`config.mk`:
```
export PLATFORM = ihp-sg13g2
export DESIGN_NAME = axi_wr_rr_arbiter
export DESIGN_NICKNAME = d
export VERILOG_FILES = /design/src/rtl/axi_arb_pkg.sv /design/src/rtl/axi_rr_pick.sv /design/src/rtl/axi_wr_rr_arbiter.sv
export SDC_FILE = /design/constraint.sdc
export NUM_CORES = 1
export LEC_CHECK = 0
export BUFFER_PORTS_ARGS = -buffer_cell sg13g2_buf_2
export CORE_AREA = 25 25 88 91
export DETAILED_ROUTE_END_ITERATION = 6
export DIE_AREA = 0 0 113 116
export GPL_ROUTABILITY_DRIVEN = 1
export GPL_TIMING_DRIVEN = 0
export PLACE_DENSITY = 0.74
export SYNTH_ARGS = -nofsm -noshare
export SYNTH_HDL_FRONTEND = slang
export SYNTH_HIERARCHICAL = 1
export SYNTH_SLANG_ARGS = --single-unit
```
`constraint.sdc`:
```
create_clock -name ACLK -period 2.47 [get_ports ACLK]
set_input_delay 0.1235 -clock ACLK [delete_from_list [all_inputs] [get_ports ACLK]]
set_output_delay 0.1235 -clock ACLK [all_outputs]
set_load 0.05 [all_outputs]
```
`src/rtl/axi_arb_pkg.sv`:
```
// Shared types and helpers for the AXI4 read/write round-robin arbiters.
// Exports: wr_state_t, N_MASTER_DEF, RR_MAXN, rr_next().
package axi_arb_pkg;

  localparam int N_MASTER_DEF = 4;
  localparam int RR_MAXN      = 8;

  typedef enum logic [1:0] {
    IDLE = 2'd0,
    XFER = 2'd1,
    RESP = 2'd2
  } wr_state_t;

  // One-hot pick of the first set bit of req, searching
  // ptr+1, ptr+2, ... ptr+n modulo n. Zero when req is empty.
  // Descending k so the nearest requester is written last.
  function automatic logic [RR_MAXN-1:0] rr_next(
    input logic [RR_MAXN-1:0] req,
    input logic [2:0]         ptr,
    input int                 n
  );
    logic [RR_MAXN-1:0] gnt;
    logic [2:0]         sel;
    gnt = '0;
    for (int k = RR_MAXN; k >= 1; k--) begin
      if (k <= n) begin
        sel = 3'((int'(ptr) + k) % n);
        if (req[sel]) begin
          gnt      = '0;
          gnt[sel] = 1'b1;
        end
      end
    end
    return gnt;
  endfunction

endpackage

```
`src/rtl/axi_rr_pick.sv`:
```
// Combinational round-robin picker shared by the read/write arbiters.
// Ports: i_req, i_ptr in; o_gnt (one-hot), o_id, o_any out.
module axi_rr_pick
  import axi_arb_pkg::*;
#(
  parameter  int N  = N_MASTER_DEF,
  localparam int IW = $clog2(N)
) (
  input  logic [N-1:0]  i_req,
  input  logic [IW-1:0] i_ptr,
  output logic [N-1:0]  o_gnt,
  output logic [IW-1:0] o_id,
  output logic          o_any
);

  logic [RR_MAXN-1:0] w_req8;
  logic [2:0]         w_ptr3;
  logic [RR_MAXN-1:0] w_gnt8;

  always_comb begin
    w_req8         = '0;
    w_req8[N-1:0]  = i_req;
    w_ptr3         = '0;
    w_ptr3[IW-1:0] = i_ptr;
    w_gnt8         = rr_next(w_req8, w_ptr3, N);
  end

  assign o_gnt = w_gnt8[N-1:0];
  assign o_any = |i_req;

  always_comb begin
    o_id = '0;
    for (int i = 0; i < RR_MAXN; i++) begin
      if (w_gnt8[i]) o_id = IW'(i);
    end
  end

endmodule

```
`src/rtl/axi_wr_rr_arbiter.sv`:
```
// Round-robin AXI4 write-channel arbiter: one owner holds AW/W/B
// from grant through the B handshake; optional watchdog release.
// Ports: ACLK, ARESETn; per-master AWVALID, WVALID, WLAST, BREADY;
// muxed m_AWREADY, m_WREADY, m_BVALID; out wgrnt, wgrnt_id, busy,
// wto_err (pulse), wto_id.
module axi_wr_rr_arbiter
  import axi_arb_pkg::*;
#(
  parameter  int N_MASTER = N_MASTER_DEF,
  parameter  int TIMEOUT  = 0,
  localparam int IW       = $clog2(N_MASTER)
) (
  input  logic                ACLK,
  input  logic                ARESETn,
  input  logic [N_MASTER-1:0] AWVALID,
  input  logic [N_MASTER-1:0] WVALID,
  input  logic [N_MASTER-1:0] WLAST,
  input  logic [N_MASTER-1:0] BREADY,
  input  logic                m_AWREADY,
  input  logic                m_WREADY,
  input  logic                m_BVALID,
  output logic [N_MASTER-1:0] wgrnt,
  output logic [IW-1:0]       wgrnt_id,
  output logic                busy,
  output logic                wto_err,
  output logic [IW-1:0]       wto_id
);

  wr_state_t r_state;
  logic [IW-1:0] r_ptr;
  logic r_aw_done;
  logic r_wl_done;

  logic [N_MASTER-1:0] w_req;
  logic [N_MASTER-1:0] w_pick_gnt;
  logic [IW-1:0]       w_pick_id;
  logic                w_pick_any;
  logic w_aw_hs;
  logic w_wl_hs;
  logic w_b_hs;
  logic w_xfer_done;
  logic w_chg;
  logic w_to;

  // W-first masters may win arbitration too.
  assign w_req = AWVALID | WVALID;

  axi_rr_pick #(.N(N_MASTER)) u_pick (
    .i_req (w_req),
    .i_ptr (r_ptr),
    .o_gnt (w_pick_gnt),
    .o_id  (w_pick_id),
    .o_any (w_pick_any)
  );

  assign w_aw_hs = AWVALID[wgrnt_id] & m_AWREADY;
  assign w_wl_hs = WVALID[wgrnt_id] & m_WREADY
                 & WLAST[wgrnt_id];
  assign w_b_hs  = m_BVALID & BREADY[wgrnt_id];

  // Same-cycle completion of AW and WLAST counts.
  assign w_xfer_done = (r_aw_done | w_aw_hs)
                     & (r_wl_done | w_wl_hs);

  // Normal progress out of XFER/RESP; wins over the watchdog.
  assign w_chg = ((r_state == XFER) && w_xfer_done)
              || ((r_state == RESP) && w_b_hs);

  generate
    if (TIMEOUT > 0) begin : g_wdog
      localparam int CW = $clog2(TIMEOUT + 1);
      logic [CW-1:0] r_cnt;

      // r_cnt = cycles already spent in the current state.
      always_ff @(posedge ACLK or negedge ARESETn) begin
        if (!ARESETn) begin
          r_cnt <= '0;
        end else if (r_state == IDLE || w_chg || w_to) begin
          r_cnt <= '0;
        end else begin
          r_cnt <= r_cnt + CW'(1);
        end
      end

      assign w_to = (r_state != IDLE) && !w_chg
                 && (r_cnt == CW'(TIMEOUT - 1));
    end else begin : g_nowdog
      assign w_to = 1'b0;
    end
  endgenerate

  always_ff @(posedge ACLK or negedge ARESETn) begin
    if (!ARESETn) begin
      r_state   <= IDLE;
      r_ptr     <= IW'(N_MASTER - 1);
      r_aw_done <= 1'b0;
      r_wl_done <= 1'b0;
      wgrnt     <= '0;
      wgrnt_id  <= '0;
      busy      <= 1'b0;
      wto_err   <= 1'b0;
      wto_id    <= '0;
    end else begin
      wto_err <= 1'b0;
      unique case (r_state)
        IDLE: begin
          if (w_pick_any) begin
            wgrnt     <= w_pick_gnt;
            wgrnt_id  <= w_pick_id;
            r_ptr     <= w_pick_id;
            busy      <= 1'b1;
            r_aw_done <= 1'b0;
            r_wl_done <= 1'b0;
            r_state   <= XFER;
          end
        end
        XFER: begin
          if (w_to) begin
            wgrnt   <= '0;
            busy    <= 1'b0;
            wto_err <= 1'b1;
            wto_id  <= wgrnt_id;
            r_state <= IDLE;
          end else if (w_chg) begin
            r_state <= RESP;
          end else begin
            r_aw_done <= r_aw_done | w_aw_hs;
            r_wl_done <= r_wl_done | w_wl_hs;
          end
        end
        RESP: begin
          if (w_to) begin
            wgrnt   <= '0;
            busy    <= 1'b0;
            wto_err <= 1'b1;
            wto_id  <= wgrnt_id;
            r_state <= IDLE;
          end else if (w_chg) begin
            wgrnt   <= '0;
            busy    <= 1'b0;
            r_state <= IDLE;
          end
        end
        default: begin
          wgrnt   <= '0;
          busy    <= 1'b0;
          r_state <= IDLE;
        end
      endcase
    end
  end

endmodule
```
# ---- Word-level counts from Yosys, hierarchy flattened
# Cells that the tools add are included.
dict set report totals {
  reg_bits 13
  output_inout_bits 10
  inputBits 21
}
dict set report op_classes {
  n_mux 50
  addsub 4
  n_bitwise 13
  n_reduce_logical 18
  n_eq_ne 6
  n_lt_le_gt_ge 9
}
# cell count
set ops {}
lappend ops {{$mux 8} 4}
lappend ops {{$mux 1} 18}
lappend ops {{$mux 2} 9}
lappend ops {{$lt 3x4->1 const B} 4}
lappend ops {{$bmux 1 s3} 4}
lappend ops {{$demux 1 s3} 4}
lappend ops {{$ge 3x1->1 const B} 4}
lappend ops {{$pmux 4 s3} 1}
lappend ops {{$reduce_and 3->1} 3}
lappend ops {{$bmux 1 s2} 4}
lappend ops {{$mux 4} 2}
lappend ops {{$reduce_or 2->1} 4}
lappend ops {{$logic_and 1x1->1} 6}
lappend ops {{$ne 2x2->1 const B} 3}
lappend ops {{$pmux 2 s3} 1}
lappend ops {{$and 1x1->1} 5}
lappend ops {{$add 2x1->2 const B} 2}
lappend ops {{$add 2x2->2 const B} 2}
lappend ops {{$and 1x1->1 const A} 4}
lappend ops {{$or 4x4->4} 1}
lappend ops {{$pmux 1 s2} 2}
lappend ops {{$reduce_or 4->1} 1}
lappend ops {{$lt 2x3->1 const B} 1}
lappend ops {{$pmux 1 s3} 1}
lappend ops {{other kinds (9)} 10}

# ---- Logic depth before layout (Yosys ltp)
dict set report depth {
  word_depth 18
  depth_mapped 8
  depth_no_buf 7
}

# ---- Hierarchy
# The synthesis kept the hierarchy.
# mod area_per_inst_um2 instances cells_each
set modules_own_cells {}
lappend modules_own_cells {axi_wr_rr_arbiter 1306.4 1 79}
lappend modules_own_cells {axi_rr_pick 337.4 1 36}

# ---- Least setup slack after synthesis
# OpenSTA, ideal clock, no wires.
dict set report synth_timing {
  path_kind {register -> register}
  start {register wgrnt_id[0]}
  end {register r_wl_done}
  t_arrival_ns 0.940
  stages_incl_launch_ff 5
  path_slack_ns 1.411
  path_buffers 0
  cell_sequence {dfrbpq_1 -> mux4_1 -> a21oi_2 -> nand4_1 -> nand2_1}
}
dict set report synth_between {
  elab_chain_len 10
  word_cells_on_any_way 22
  classes_between {1 x eq/ne; 10 x mux; 7 x bitwise; 4 x reduce/logical}
}
# element line
set synth_lines {}
lappend synth_lines {{start: declaration} axi_wr_rr_arbiter.sv:23} ;# output logic [IW-1:0] wgrnt_id,
lappend synth_lines {{start signal: assignment} axi_wr_rr_arbiter.sv:109} ;# wgrnt_id <= w_pick_id;
lappend synth_lines {{$bmux 1 s2} axi_wr_rr_arbiter.sv:57} ;# assign w_wl_hs = WVALID[wgrnt_id] & m_WREADY
lappend synth_lines {{$mux 1 (implied by the code)} axi_wr_rr_arbiter.sv:57}
lappend synth_lines {{$and 1x1->1} axi_wr_rr_arbiter.sv:57}
lappend synth_lines {{$and 1x1->1} axi_wr_rr_arbiter.sv:58} ;# & WLAST[wgrnt_id];
lappend synth_lines {{$or 1x1->1} {axi_wr_rr_arbiter.sv:63, axi_wr_rr_arbiter.sv:128}}
lappend synth_lines {{$and 1x1->1} axi_wr_rr_arbiter.sv:63} ;# & (r_wl_done | w_wl_hs);
lappend synth_lines {{$logic_and 1x1->1} axi_wr_rr_arbiter.sv:66} ;# assign w_chg = ((r_state == XFER) && w_xfer_done)
lappend synth_lines {{$logic_or 1x1->1} axi_wr_rr_arbiter.sv:67} ;# || ((r_state == RESP) && w_b_hs);
lappend synth_lines {{$ne 2x2->1 (no line)} n/a}
lappend synth_lines {{$reduce_and 3->1 (no line)} n/a}
lappend synth_lines {{end signal: assignment} axi_wr_rr_arbiter.sv:128} ;# r_wl_done <= r_wl_done | w_wl_hs;
lappend synth_lines {{end: declaration} axi_wr_rr_arbiter.sv:32} ;# logic r_wl_done;
# Parallel ways exist; a longest one is shown, timed or not. The select of a mux whose other input is x is not followed.
# A chain may end at the register's enable or synchronous reset.

# ---- Worst setup path in the final report
dict set report layout_timing {
  start {input WVALID[3]}
  end {register wgrnt_id[0]}
}
dict set report layout_between {
  word_cells_on_any_way 22
  classes_between {19 x mux; 1 x bitwise; 2 x reduce/logical}
}
# element line
set layout_rtl {}
lappend layout_rtl {{start: declaration} axi_wr_rr_arbiter.sv:16} ;# input logic [N_MASTER-1:0] WVALID,
lappend layout_rtl {{$or 4x4->4} axi_wr_rr_arbiter.sv:46} ;# assign w_req = AWVALID | WVALID;
lappend layout_rtl {{named net w_req[3]} axi_wr_rr_arbiter.sv:34} ;# logic [N_MASTER-1:0] w_req;
lappend layout_rtl {{$reduce_or 4->1} axi_rr_pick.sv:29} ;# assign o_any = |i_req;
lappend layout_rtl {{named net w_pick_any} axi_wr_rr_arbiter.sv:37} ;# logic w_pick_any;
lappend layout_rtl {{$reduce_and 2->1 (no line)} n/a}
# The timed path passes the listed nets, and every way through them passes these cells. The select of a mux whose other input is x is not followed.

==> metrics <==
H-tree levels 1; Slowest-stage cell, CP mux2_2; Die H 116 µm; dpl ws 1.14 ns; CP Max Fanout 8; PD cells 521 nW/µm²; Total Routed Length 3.60 mm; CTS resizes 0; CTS buffer count 3; cell leakage power 0.136 µW; dpl cells 148; CTS Buffer Depth 2; Starting Density 0.410; cell count after synthesis 115; clock latency at the later pin of the worst-skew pair 0.18 ns; initial drt markers 97; max-fanout violation count 0; share of post-route cells with drive strength above 1 0.250; Die Area 13100 µm²; clock share of power 0.069; io pins 31; final critical-path share of the clock period 0.470; Top Metal Used Metal4; register area share after synthesis 0.387; sw frac 0.363; Layout area overhead 19.5%; Critical R2R Launch r_ptr[1]$_DFFE_PN1P_; vias in the first global route 924; Seq cells post-synth 13; fin cells 152; Arr. time, crit path 1.23 ns; final setup vio count 0; crit-path leading delay family simple AND/OR/NAND/NOR gates; routed wl Metal4 38 µm; Logic pwr share 0.471; setup TNS 0 ns; synthesis warning total 4; Yosys top cell by area dfrbpq_1; most common cell in the netlist o21ai_1; DR WL Metal3 1.43 mm; ANT cells 0; Seq pwr share 0.461; first-pass GRT wire length 5.87 mm; slowest stage delay, CP 0.18 ns; Final #Nets 174; Well Taps 0; largest net degree at the start of global routing 9; antenna violations before repair 0; Post-DP HPWL 3.00 mm; worst-margin pin slew 0.241 ns; cell breakdown of the critical path buf_2 -> or2_1 -> nor2_1 -> nand3_1 -> nand2b_1 -> nor2_2 -> buf_1 -> mux2_2; FF-to-FF path depth 9; clk root buf buf_2; first-pass iteration count of the detailed router 4; predominant post-synthesis flop cell dfrbpq_1; die width 113 µm; net switching power figure 372 µW; cell count along the critical path 8; drt wl/cell 23.7 µm; Via density 5.82; status finished, final reports clean; Metal2 Routed Length 2.14 mm; RSZ-0062 raised after global routing false; Crit. End Element register; core area 4010 µm²; design area 1970 µm²; worst path bufs/invs 2; GRT overflow 0; drc violations 0; Distinct cells, synth 26; placed cell areas 1930 µm²; minimum clock period 1.16 ns; startpoint type of the worst setup path input port; Mapped Area 1640 µm²; Cell Int Power 652 µW; Fmax achieved 0.862 GHz; Slew headroom 0.904; hold buffer count at cts 0; Min Hold Slack 0.124 ns; most frequent cells after synthesis o21ai_1 (14), dfrbpq_1 (13), a21oi_1 (12), nand2_1 (11); Setup crit start WVALID[3]; syn_area_per_cell 14.3 µm²; final count of hold timing violations 0; worst hold path depth 3; peak supply drop 4330 µV; row cnt 17; crit path kind in2reg; Antenna Nets Post-Route 0; via count 885; TritonCTS clock tree built; Hold Crit Start m_AWREADY; Worst Path Required 2.54 ns; Yosys top cell area share 0.387; Pins Over Slew Limit 0; # port buffers 27; post-route setup slack 1.31 ns; CTS sink count 13; post-CTS setup repair buffer count 0; GR Util All Layers 0.0398; clock slew at reported path FFs 0.08 ns; GP Congestion 0.530; clk_skew 0.00597 ns; top cells by area, synth dfrbpq_1 (39%), o21ai_1 (7.7%), a21oi_1 (6.6%); Max Cap Viol 0; Hold/Removal Path Class in2reg
[metrics by stage]
step,util,power [µW]
2_1_floorplan,-,835
3_3_place_gp,0.475,938
3_5_place_dp,0.482,959
4_1_cts,0.490,1030
5_1_grt,0.490,1090
6_report,0.490,1020
[power groups by stage]
stage / clock network (µW) / logic [µW] / registers (µW)
5_1_grt: 79.1 / 529 / 483
2_1_floorplan: 0 / 299 / 536
3_5_place_dp: 0 / 480 / 480
3_3_place_gp: 0 / 461 / 477
4_1_cts: 70.5 / 482 / 474
6_report: 70.2 / 482 / 472
[cell type report]
type	count	area, µm²
sequential	13	637
inverter	9	49.0
clock buffer	3	27.2
buffer	4	45.4
tie	3	21.8
clock inverter	1	5.44
multi-input combinational	88	905
fill	249	2040
timing repair buffer	31	274
[layer usage]
layer | global-route usage | vias to the layer above
Metal3 | 0.0546 | 14
Metal5 | 0 | -
Metal4 | 0 | 0
Metal2 | 0.110 | 394
Metal1 | - | 477
[final timing paths]
kind | endpoint | slack (ns)
worst max register to register | wgrnt[1]$_DFFE_PN0P_ | 1.33
min in group asynchronous | busy$_DFFE_PN0P_ | 0.29
max in group asynchronous | r_state[1]$_DFFE_PN0P_ | 2.07
worst min-delay path | r_aw_done$_DFFE_PN0P_ | 0.12
worst max-delay path | wgrnt_id[0]$_DFFE_PN0P_ | 1.31
worst min register to register | wgrnt[2]$_DFFE_PN0P_ | 0.32
[layout by cell type (no fill, tap or decap), drive strengths merged]
master,netlist,routed
and2,6,6
o21ai,14,14
tielo,1,3
nand4,1,1
a21oi,14,14
nand3b,2,2
a221oi,3,3
dfrbpq,13,13
nand2b,5,5
buf,4,38
a22oi,1,1
mux4,2,2
a21o,3,3
or2,5,5
nand3,3,3
mux2,3,3
nor2b,5,5
nor2,10,10
nand2,11,11
inv,9,10
[cell families after synthesis]
group                  after synthesis  synth area share
AND/OR/NAND/NOR                     48             0.251
AO/OA/AOI/OAI                       35             0.219
flip-flops                          13             0.387
buffers and inverters               13            0.0574
multiplexers                         5            0.0817
other                                1           0.00442
[flip-flops by register name (all words and copies together) (netlist names)]
name / cells
r_state: 2
wgrnt_id: 2
busy: 1
r_aw_done: 1
r_ptr: 2
r_wl_done: 1
wgrnt: 4
[worst register-to-register path: stages, from the launching register on]
cell	delay, ns
dfrbpq_1	0.20
inv_1	0.09
buf_8	0.10
buf_1	0.15
and2_1	0.12
o21ai_1	0.06
a21oi_1	0.08
and2_1	0.10
a21oi_1	0.03
o21ai_1	0.08
(Power assumes the default switching activity.)
